**src/rtl/niu_sii_par_calc.sv**
```systemverilog
// Expected parity for the NIU->SII bus: one XOR bit per 16-bit data slice.
// Purely combinational (zero latency); no flow control.
module niu_sii_par_calc #(
  parameter int DATA_W = 128
) (
  input  logic [DATA_W-1:0]    data_i,
  output logic [DATA_W/16-1:0] par_o
);

  for (genvar g = 0; g < DATA_W/16; g++) begin : g_slice
    assign par_o[g] = ^data_i[16*g +: 16];
  end

endmodule

```
**config.mk**
```make
export PLATFORM = asap7
export DESIGN_NAME = niu_sii_par_calc
export DESIGN_NICKNAME = d
export VERILOG_FILES = /design/src/rtl/niu_sii_par_calc.sv
export SDC_FILE = /design/constraint.sdc
export NUM_CORES = 1
export LEC_CHECK = 0
export BUFFER_PORTS_ARGS = -buffer_cell BUFx3_ASAP7_75t_R
export CORE_AREA = 1 1 8.1 8.3
export CORNER = BC
export DETAILED_ROUTE_END_ITERATION = 10
export DIE_AREA = 0 0 9.1 9.3
export GPL_ROUTABILITY_DRIVEN = 0
export PLACE_DENSITY_LB_ADDON = 0.05
export SYNTH_ARGS = -nofsm -noshare
export SYNTH_HDL_FRONTEND = slang
export SYNTH_SLANG_ARGS = --single-unit
```
**constraint.sdc**
```tcl
# times in ps, capacitances in fF
create_clock -name vclk -period 80
set_input_delay 4 -clock vclk [all_inputs]
set_output_delay 4 -clock vclk [all_outputs]
set_load 2 [all_outputs]
```
==> impl_metrics.env, run 1 <==
export IMPL_status="complete, but fails checks"
export IMPL_violations="setup timing"
export IMPL_placed_area_sq_um=33.8
export IMPL_grt_pass1_wl_um=704
export IMPL_ir_drop_uv=7080
export IMPL_synth_nets=248
export IMPL_tightest_slew_ps=18.2
export IMPL_vias=1384
export IMPL_synthDistinctLibCells=3
export IMPL_die_area_sq_um=84.6
export IMPL_path_class="input pin to primary output"
export IMPL_synth_compound_area_share_pct=0
export IMPL_end_kind="primary output"
export IMPL_route_m4_wl_um=89
export IMPL_slew_headroom_pct=94.3
export IMPL_synth_xor_area_share_pct=100
export IMPL_maxSlewViolCount=0
export IMPL_avgRoutedWirePerCell_um=1.44
export IMPL_drt_iter0_drc=13
export IMPL_hpwl_um=406
export IMPL_hold_viol_final=0
export IMPL_n_clock_buffer=0
export IMPL_finalCritPeriodShare_pct=136
export IMPL_wl_m2_um=94
export IMPL_cp_required_ps=76
export IMPL_cts_hold_buf=0
export IMPL_cp_data_arrival_time_ps=105
export IMPL_synth_fa_ha_area_share_pct=0
export IMPL_initial_core_util_pct=41.1
export IMPL_timing_fmax_ghz=9.17
export IMPL_period_needed_ps=109
export IMPL_core_sq_um=49.7
export IMPL_port_buffers=136
export IMPL_grt_max_degree=2
export IMPL_drc=0
export IMPL_yosysWarnings=1
export IMPL_final_seq_area_sq_um=0
export IMPL_critPathLaunchType="input pin"
export IMPL_wl_m3_um=178
export IMPL_synth_seq_area_share_pct=0
export IMPL_synthCells=120
export IMPL_pin_count=136
export IMPL_synthSimpleGateAreaFrac_pct=0
export IMPL_final_cells=308
export IMPL_num_rows=26
export IMPL_dp_cells=308
export IMPL_setup_viol=8
export IMPL_synth_area_sq_um=20.4
export IMPL_power_density_nw_per_um2=35100
export IMPL_leakage_nw=32.5
export IMPL_worstPathMaxFanout=1
export IMPL_area_growth_pct=92.0
export IMPL_antennaDiodeCount=0
export IMPL_drv_cap=0
export IMPL_fin_nets=386
export IMPL_numSequentialCells=0
export IMPL_rsz0062_at_grt="yes"
export IMPL_syn_avg_cell_area_sq_um=0.170
export IMPL_hp_class="input pin to primary output"
export IMPL_grt_overflow=0
export IMPL_drive_above_1_share_pct=68.8
export IMPL_grt_pass1_vias=1681
export IMPL_cts_setup_buffers=0
export IMPL_dr_pass1_iters=2
export IMPL_routed_wl_um=443
export IMPL_layout_setup_ws_ps=-29.1
export IMPL_chipWidth_um=9.10
export IMPL_synth_comb_area_leader="XOR/XNOR gates"
export IMPL_fp_dieH_um=9.30
export IMPL_grt_use_total_pct=6.51
export IMPL_fin_area_sq_um=39.2
export IMPL_vias_per_cell=4.49
export IMPL_drt_antenna_violating_nets=0
## worst max-delay path: stages
cell and delay (ps):
BUFx4f 10, XNOR2x1 15, XNOR2x2 27, XNOR2x1 17, XNOR2x1 16, BUFx3 15
## synth_stat cells
| master | n | share of area (%) |
|---|---|---|
| XNOR2x1 | 72 | 62 |
| XNOR2x2 | 40 | 31 |
| XOR2x1 | 8 | 6.9 |
## kinds of logic (layout without fill, tap and decap cells)
group	Yosys count	count (layout)
XOR/XNOR	120	120
buffers and inverters	0	136
## layout make-up
type	count	area, sq um
Fill cell	206	10.5
Timing Repair Buffer	136	17.3
Multi-Input combinational cell	120	20.4
Tap cell	52	1.52
## stage by stage
step / util, % / setup WS, ps / hold WS (ps) / total power, mW / TNS (ps)
2_1_floorplan: - / -4.62 / 40.6 / 0.845 / -37.0
3_3_place_gp: 68.1 / -30.2 / 64.0 / 1.30 / -234
3_5_place_dp: 68.1 / -30.4 / 63.7 / 1.30 / -235
4_1_cts: 76.6 / -29.6 / 63.8 / 1.37 / -230
5_1_grt: 78.9 / -31.8 / 66.0 / 1.42 / -248
6_report: 78.9 / -29.1 / 63.5 / 1.38 / -226
## power by group
group	total [mW]	switching [mW]	internal, mW
combinational	1.38	0.459	0.917
clock	0	0	0
sequential	0	0	0
total	1.38	0.459	0.917
## layout by cell type (no fill, tap or decap)
cell type and count:
BUFx3 26, BUFx4f 36, BUFx6f 74, XNOR2x1 72, XNOR2x2 40, XOR2x1 8
## per-layer routing
layer / share of wire, % / global-route usage, % / up-vias
M7: 0 / 0 / -
M6: 0 / 0 / 0
M5: 18 / 5.56 / 0
M4: 20 / 4.63 / 78
M3: 40 / 11.4 / 164
M2: 21 / 11.1 / 640
M1: - / - / 502
## worst paths after layout
check | end | from | depth (start not counted) | slack [ps]
hold / removal | par_o[7] | data_i[119] | 6 | 64
setup / recovery | par_o[6] | data_i[107] | 6 | -29
## timing repair
action	4_1_cts	5_1_grt
cloned	0	0
endpoints found under the setup margin	8	8
resized for setup	144	40
hold endpoints to repair	0	0
pin swaps	98	44
Note: power is estimated with default switching activity, not from simulation.
==> run 2: changes to the inputs <==
--- a/config.mk
+++ b/config.mk
@@ -5,6 +5,7 @@
 export SDC_FILE = /design/constraint.sdc
 export NUM_CORES = 1
 export LEC_CHECK = 0
+export ABC_AREA = 1
 export BUFFER_PORTS_ARGS = -buffer_cell BUFx3_ASAP7_75t_R
 export CORE_AREA = 1 1 8.1 8.3
 export CORNER = BC
==> run 2 against run 1 <==
Against the previous run: the flow still finishes with violations (setup timing); area after synthesis decreased by 1.1%; utilization down 5.2 points; total power decreased by 1.0%; critical endpoint is now par_o[5]; critical path type unchanged; first-iteration DRC count rose by 23%; routed wire length shrank 2.0%; via count grew 1.7%.
==> impl_metrics.env, run 2 <==
export IMPL_status="complete, but fails checks"
export IMPL_violations="setup timing"
export IMPL_fp_dieH_um=9.30
export IMPL_final_common_cell="BUFx3"
export IMPL_p_total_mw=1.36
export IMPL_fin_nets=386
export IMPL_core_sq_um=49.7
export IMPL_synthDistinctLibCells=2
export IMPL_rsz0062_at_grt="yes"
export IMPL_synthCells=120
export IMPL_setup_tns_final_ps=-274
export IMPL_grt_pass1_vias=1635
export IMPL_grt_overflow=0
export IMPL_cts_hold_buf=0
export IMPL_critPathLaunchType="input pin"
export IMPL_yosysWarnings=1
export IMPL_layout_setup_ws_ps=-35.3
export IMPL_crit_path_end="par_o[5]"
export IMPL_slew_headroom_pct=94.6
export IMPL_vias=1408
export IMPL_yosys_area_top_type="XOR2x1"
export IMPL_grt_pass1_wl_um=683
export IMPL_final_seq_area_sq_um=0
export IMPL_setup_viol=8
export IMPL_leakage_nw=31.1
export IMPL_worstSetupStartpoint="data_i[85]"
export IMPL_period_needed_ps=115
export IMPL_drive_above_1_share_pct=75.0
export IMPL_port_buffers=136
export IMPL_cts_setup_buffers=0
export IMPL_drt_antenna_violating_nets=0
export IMPL_drt_iter0_drc=16
export IMPL_final_cells=308
export IMPL_hp_class="input pin to primary output"
export IMPL_finalCritPeriodShare_pct=144
export IMPL_ir_drop_uv=7260
export IMPL_drc=0
export IMPL_maxSlewViolCount=0
export IMPL_power_density_nw_per_um2=37200
export IMPL_timing_hold_ws_ps=72.2
export IMPL_initial_core_util_pct=40.6
export IMPL_synth_seq_area_share_pct=0
export IMPL_worstPathMaxFanout=1
export IMPL_die_area_sq_um=84.6
export IMPL_synth_area_sq_um=20.2
export IMPL_syn_avg_cell_area_sq_um=0.168
export IMPL_chipWidth_um=9.10
export IMPL_num_rows=26
export IMPL_pin_count=136
export IMPL_hold_viol_final=0
export IMPL_vias_per_cell=4.57
export IMPL_numSequentialCells=0
export IMPL_ys_top_cells_by_count="XOR2x1 (64), XOR2x2 (56)"
export IMPL_area_growth_pct=81.5
export IMPL_synth_nets=248
export IMPL_timing_fmax_ghz=8.67
export IMPL_final_cell_mix="BUFx3 (80), XOR2x1 (64), XOR2x2 (56), BUFx6f (48), BUFx4f (8)"
export IMPL_dp_cells=308
export IMPL_tightest_slew_ps=17.2
export IMPL_routed_wl_um=434
export IMPL_dr_pass1_iters=2
export IMPL_path_class="input pin to primary output"
export IMPL_dpl_worst_slack_ps=-36.6
export IMPL_cp_required_ps=76
export IMPL_grt_max_degree=2
export IMPL_antennaDiodeCount=0
export IMPL_yosys_top_cells_area="XOR2x1 (55%), XOR2x2 (45%)"
export IMPL_drv_cap=0
export IMPL_avgRoutedWirePerCell_um=1.41
export IMPL_end_kind="primary output"
export IMPL_hpwl_um=431
export IMPL_synth_top_area_share_pct=55.5
export IMPL_grt_use_total_pct=6.32
export IMPL_cp_data_arrival_time_ps=111
export IMPL_synth_most_common_cell="XOR2x1"
export IMPL_n_clock_buffer=0
==> run 2: cells by family (layout without fill, tap and decap cells) <==
family	count (synthesis)	count (layout)	share of synthesized area (%)
buffers and inverters	0	136	0
xor gates and xnor gates	120	120	100
==> run 2: how the worst min path moves through the flow <==
stage	start	endpoint	slack (ps)	depth (start not counted)
2_1_floorplan	data_i[13]	par_o[0]	50	4
3_3_place_gp	data_i[43]	par_o[2]	73	6
3_5_place_dp	data_i[13]	par_o[0]	73	6
4_1_cts	data_i[13]	par_o[0]	73	6
5_1_grt	data_i[43]	par_o[2]	74	6
6_report	data_i[105]	par_o[6]	72	6
==> run 2: power breakdown <==
| part | switching [mW] | internal, mW |
|---|---|---|
| sequential | 0 | 0 |
| combinational | 0.437 | 0.924 |
| clock | 0 | 0 |
| total | 0.437 | 0.924 |
==> run 2: worst max-delay path, stage by stage <==
cell    delay (ps)
BUFx3           10
XOR2x2          24
XOR2x1          16
XOR2x2          27
XOR2x1          15
BUFx3           14
==> run 2: stage by stage <==
| stage | utilization [%] | instance area (sq um) |
|---|---|---|
| 2_1_floorplan | - | 20.2 |
| 3_3_place_gp | 67.6 | 33.6 |
| 3_5_place_dp | 67.6 | 33.6 |
| 4_1_cts | 71.8 | 35.7 |
| 5_1_grt | 73.8 | 36.6 |
| 6_report | 73.8 | 36.6 |
==> run 2: cell type report <==
class	count	area, sq um
Multi-Input combinational cell	120	20.2
Timing Repair Buffer	136	14.9
Tap cell	52	1.52
Fill cell	250	13.0
==> run 2: metal layers <==
metal  global-route usage (%)  vias to the layer above  wire (um)  part of all wire, %
M7                          0                        -          0                    0
M6                          0                        0          0                    0
M5                       6.61                        0         89                   21
M4                       3.72                       86         84                   19
M3                       11.6                      144        173                   40
M2                       9.61                      650         87                   20
M1                          -                      528          -                    -
==> run 2: what timing repair did <==
action                     CTS  global route
pin swaps                   59            51
gates resized for setup     71            33
setup endpoints to repair    8             8
==> run 3: changes to the inputs <==
--- a/config.mk
+++ b/config.mk
@@ -7,10 +7,10 @@
 export LEC_CHECK = 0
 export ABC_AREA = 1
 export BUFFER_PORTS_ARGS = -buffer_cell BUFx3_ASAP7_75t_R
-export CORE_AREA = 1 1 8.1 8.3
+export CORE_AREA = 1 1 9.4 9.6
 export CORNER = BC
 export DETAILED_ROUTE_END_ITERATION = 10
-export DIE_AREA = 0 0 9.1 9.3
+export DIE_AREA = 0 0 10.4 10.6
 export GPL_ROUTABILITY_DRIVEN = 0
 export PLACE_DENSITY_LB_ADDON = 0.05
 export SYNTH_ARGS = -nofsm -noshare
==> run 3 against run 2 <==
Against the previous run: the flow still finishes with violations (setup timing); sequential cell count is the same; combinational power hardly changed; maximum frequency decreased by 0.22%; utilization is 21 points lower; sequential share of layout area unchanged; worst setup slack worse by 0.25 ps; die area rose by 30%; count of clock-buffer cells in the layout is the same; largest power group unchanged; critical path type unchanged; worst hold slack improved by 0.53 ps; final cell count increased by 3.2%; via count is 1.3% lower; total power is 0.41% higher.
==> impl_metrics.env, run 3 (synthesis results as in run 2) <==
export IMPL_status="complete, but fails checks"
export IMPL_violations="setup timing"
export IMPL_n_clock_buffer=0
export IMPL_tightest_slew_ps=18.1
export IMPL_worstSetupStartpoint="data_i[74]"
export IMPL_power_switching_mw=0.438
export IMPL_path_class="input pin to primary output"
export IMPL_maxSlewViolCount=0
export IMPL_drc=0
export IMPL_post_route_util_pct=53.0
export IMPL_timing_fmax_ghz=8.65
export IMPL_cp_required_ps=76
export IMPL_avgRoutedWirePerCell_um=1.36
export IMPL_cts_hold_buf=0
export IMPL_combPwrFrac_pct=100.0
export IMPL_p_total_mw=1.37
export IMPL_vias=1389
export IMPL_numSequentialCells=0
export IMPL_final_seq_area_sq_um=0
export IMPL_grt_pass1_vias=1650
export IMPL_seqPwrFrac_pct=0
export IMPL_drt_iter0_drc=2
export IMPL_period_needed_ps=116
export IMPL_cts_setup_buffers=0
export IMPL_setup_viol=8
export IMPL_fp_dieH_um=10.6
export IMPL_grt_use_total_pct=5.03
export IMPL_antennaDiodeCount=0
export IMPL_chipWidth_um=10.4
export IMPL_drt_antenna_violating_nets=0
export IMPL_power_density_nw_per_um2=36800
export IMPL_slew_headroom_pct=94.3
export IMPL_area_growth_pct=84.0
export IMPL_ir_drop_uv=6270
export IMPL_grt_max_degree=2
export IMPL_final_common_cell="BUFx3"
export IMPL_worstPathMaxFanout=1
export IMPL_switching_share_pct=32.1
export IMPL_p_int_mw=0.928
export IMPL_rsz0062_at_grt="yes"
export IMPL_layout_setup_ws_ps=-35.6
export IMPL_drive_above_1_share_pct=75.0
export IMPL_finalCritPeriodShare_pct=144
export IMPL_initial_core_util_pct=28.8
export IMPL_port_buffers=136
export IMPL_cp_data_arrival_time_ps=112
export IMPL_grt_overflow=0
export IMPL_end_kind="primary output"
export IMPL_pin_count=136
export IMPL_fillers=361
export IMPL_vias_per_cell=4.37
export IMPL_hold_viol_final=0
export IMPL_drv_cap=0
export IMPL_critPathLaunchType="input pin"
export IMPL_core_sq_um=70.1
export IMPL_num_rows=31
export IMPL_whs_path_depth=6
export IMPL_dr_pass1_iters=2
export IMPL_fin_nets=386
export IMPL_power_frac_clock_pct=0
export IMPL_leakage_nw=31.3
export IMPL_hp_class="input pin to primary output"
export IMPL_grt_pass1_wl_um=734
export IMPL_hold_path_startpoint="data_i[43]"
export IMPL_final_cell_mix="BUFx3 (79), XOR2x1 (64), XOR2x2 (56), BUFx6f (54), BUFx4f (3)"
export IMPL_hpwl_um=421
export IMPL_die_area_sq_um=110
export IMPL_hold_path_end="par_o[2]"
export IMPL_routed_wl_um=432
[run 3: cell type report]
type / instances / area, sq um / area share, %
Tap cell: 62 / 1.81 / 4.87
Timing Repair Buffer: 136 / 15.1 / 40.8
Multi-Input combinational cell: 120 / 20.2 / 54.4
[run 3: routing by layer]
| layer | up-vias | global-route usage, % | wire (um) |
|---|---|---|---|
| M7 | - | 0 | 0 |
| M6 | 0 | 0 | 0 |
| M5 | 0 | 2.89 | 54 |
| M4 | 55 | 2.83 | 76 |
| M3 | 150 | 7.74 | 149 |
| M2 | 652 | 11.7 | 152 |
| M1 | 532 | - | - |
[run 3: critical path: stages]
cell,delay [ps]
BUFx6f,9
XOR2x2,23
XOR2x2,26
XOR2x1,18
XOR2x1,16
BUFx3,15
[run 3: per-stage QoR]
step	hold WS (ps)	setup WS, ps	area (sq um)	cells	setup TNS [ps]
final	72.7	-35.6	37.1	318	-277
after global routing	74.5	-39.3	37.1	318	-299
after CTS	72.8	-36.4	36.7	318	-283
after detailed placement	73.3	-36.3	33.9	318	-287
after global placement	73.1	-37.0	33.9	318	-288
after floorplan	49.6	-11.4	20.2	120	-86.2
[run 3: repair_timing]
action / in CTS / in global routing
setup endpoints to repair: 8 / 8
gates resized for setup: 95 / 16
pin swaps: 68 / 45
[run 3: worst max path at each step]
stage / to / depth (start not counted)
6_report: par_o[4] / 6
5_1_grt: par_o[4] / 6
4_1_cts: par_o[0] / 6
3_5_place_dp: par_o[4] / 6
3_3_place_gp: par_o[4] / 6
2_1_floorplan: par_o[5] / 4
[run 3: power by group through the flow]
stage | clock, mW | combinational, mW | sequential, mW
floorplan | 0 | 0.868 | 0
CTS | 0 | 1.38 | 0
finish | 0 | 1.37 | 0
global placement | 0 | 1.33 | 0
global route | 0 | 1.42 | 0
detailed placement | 0 | 1.32 | 0
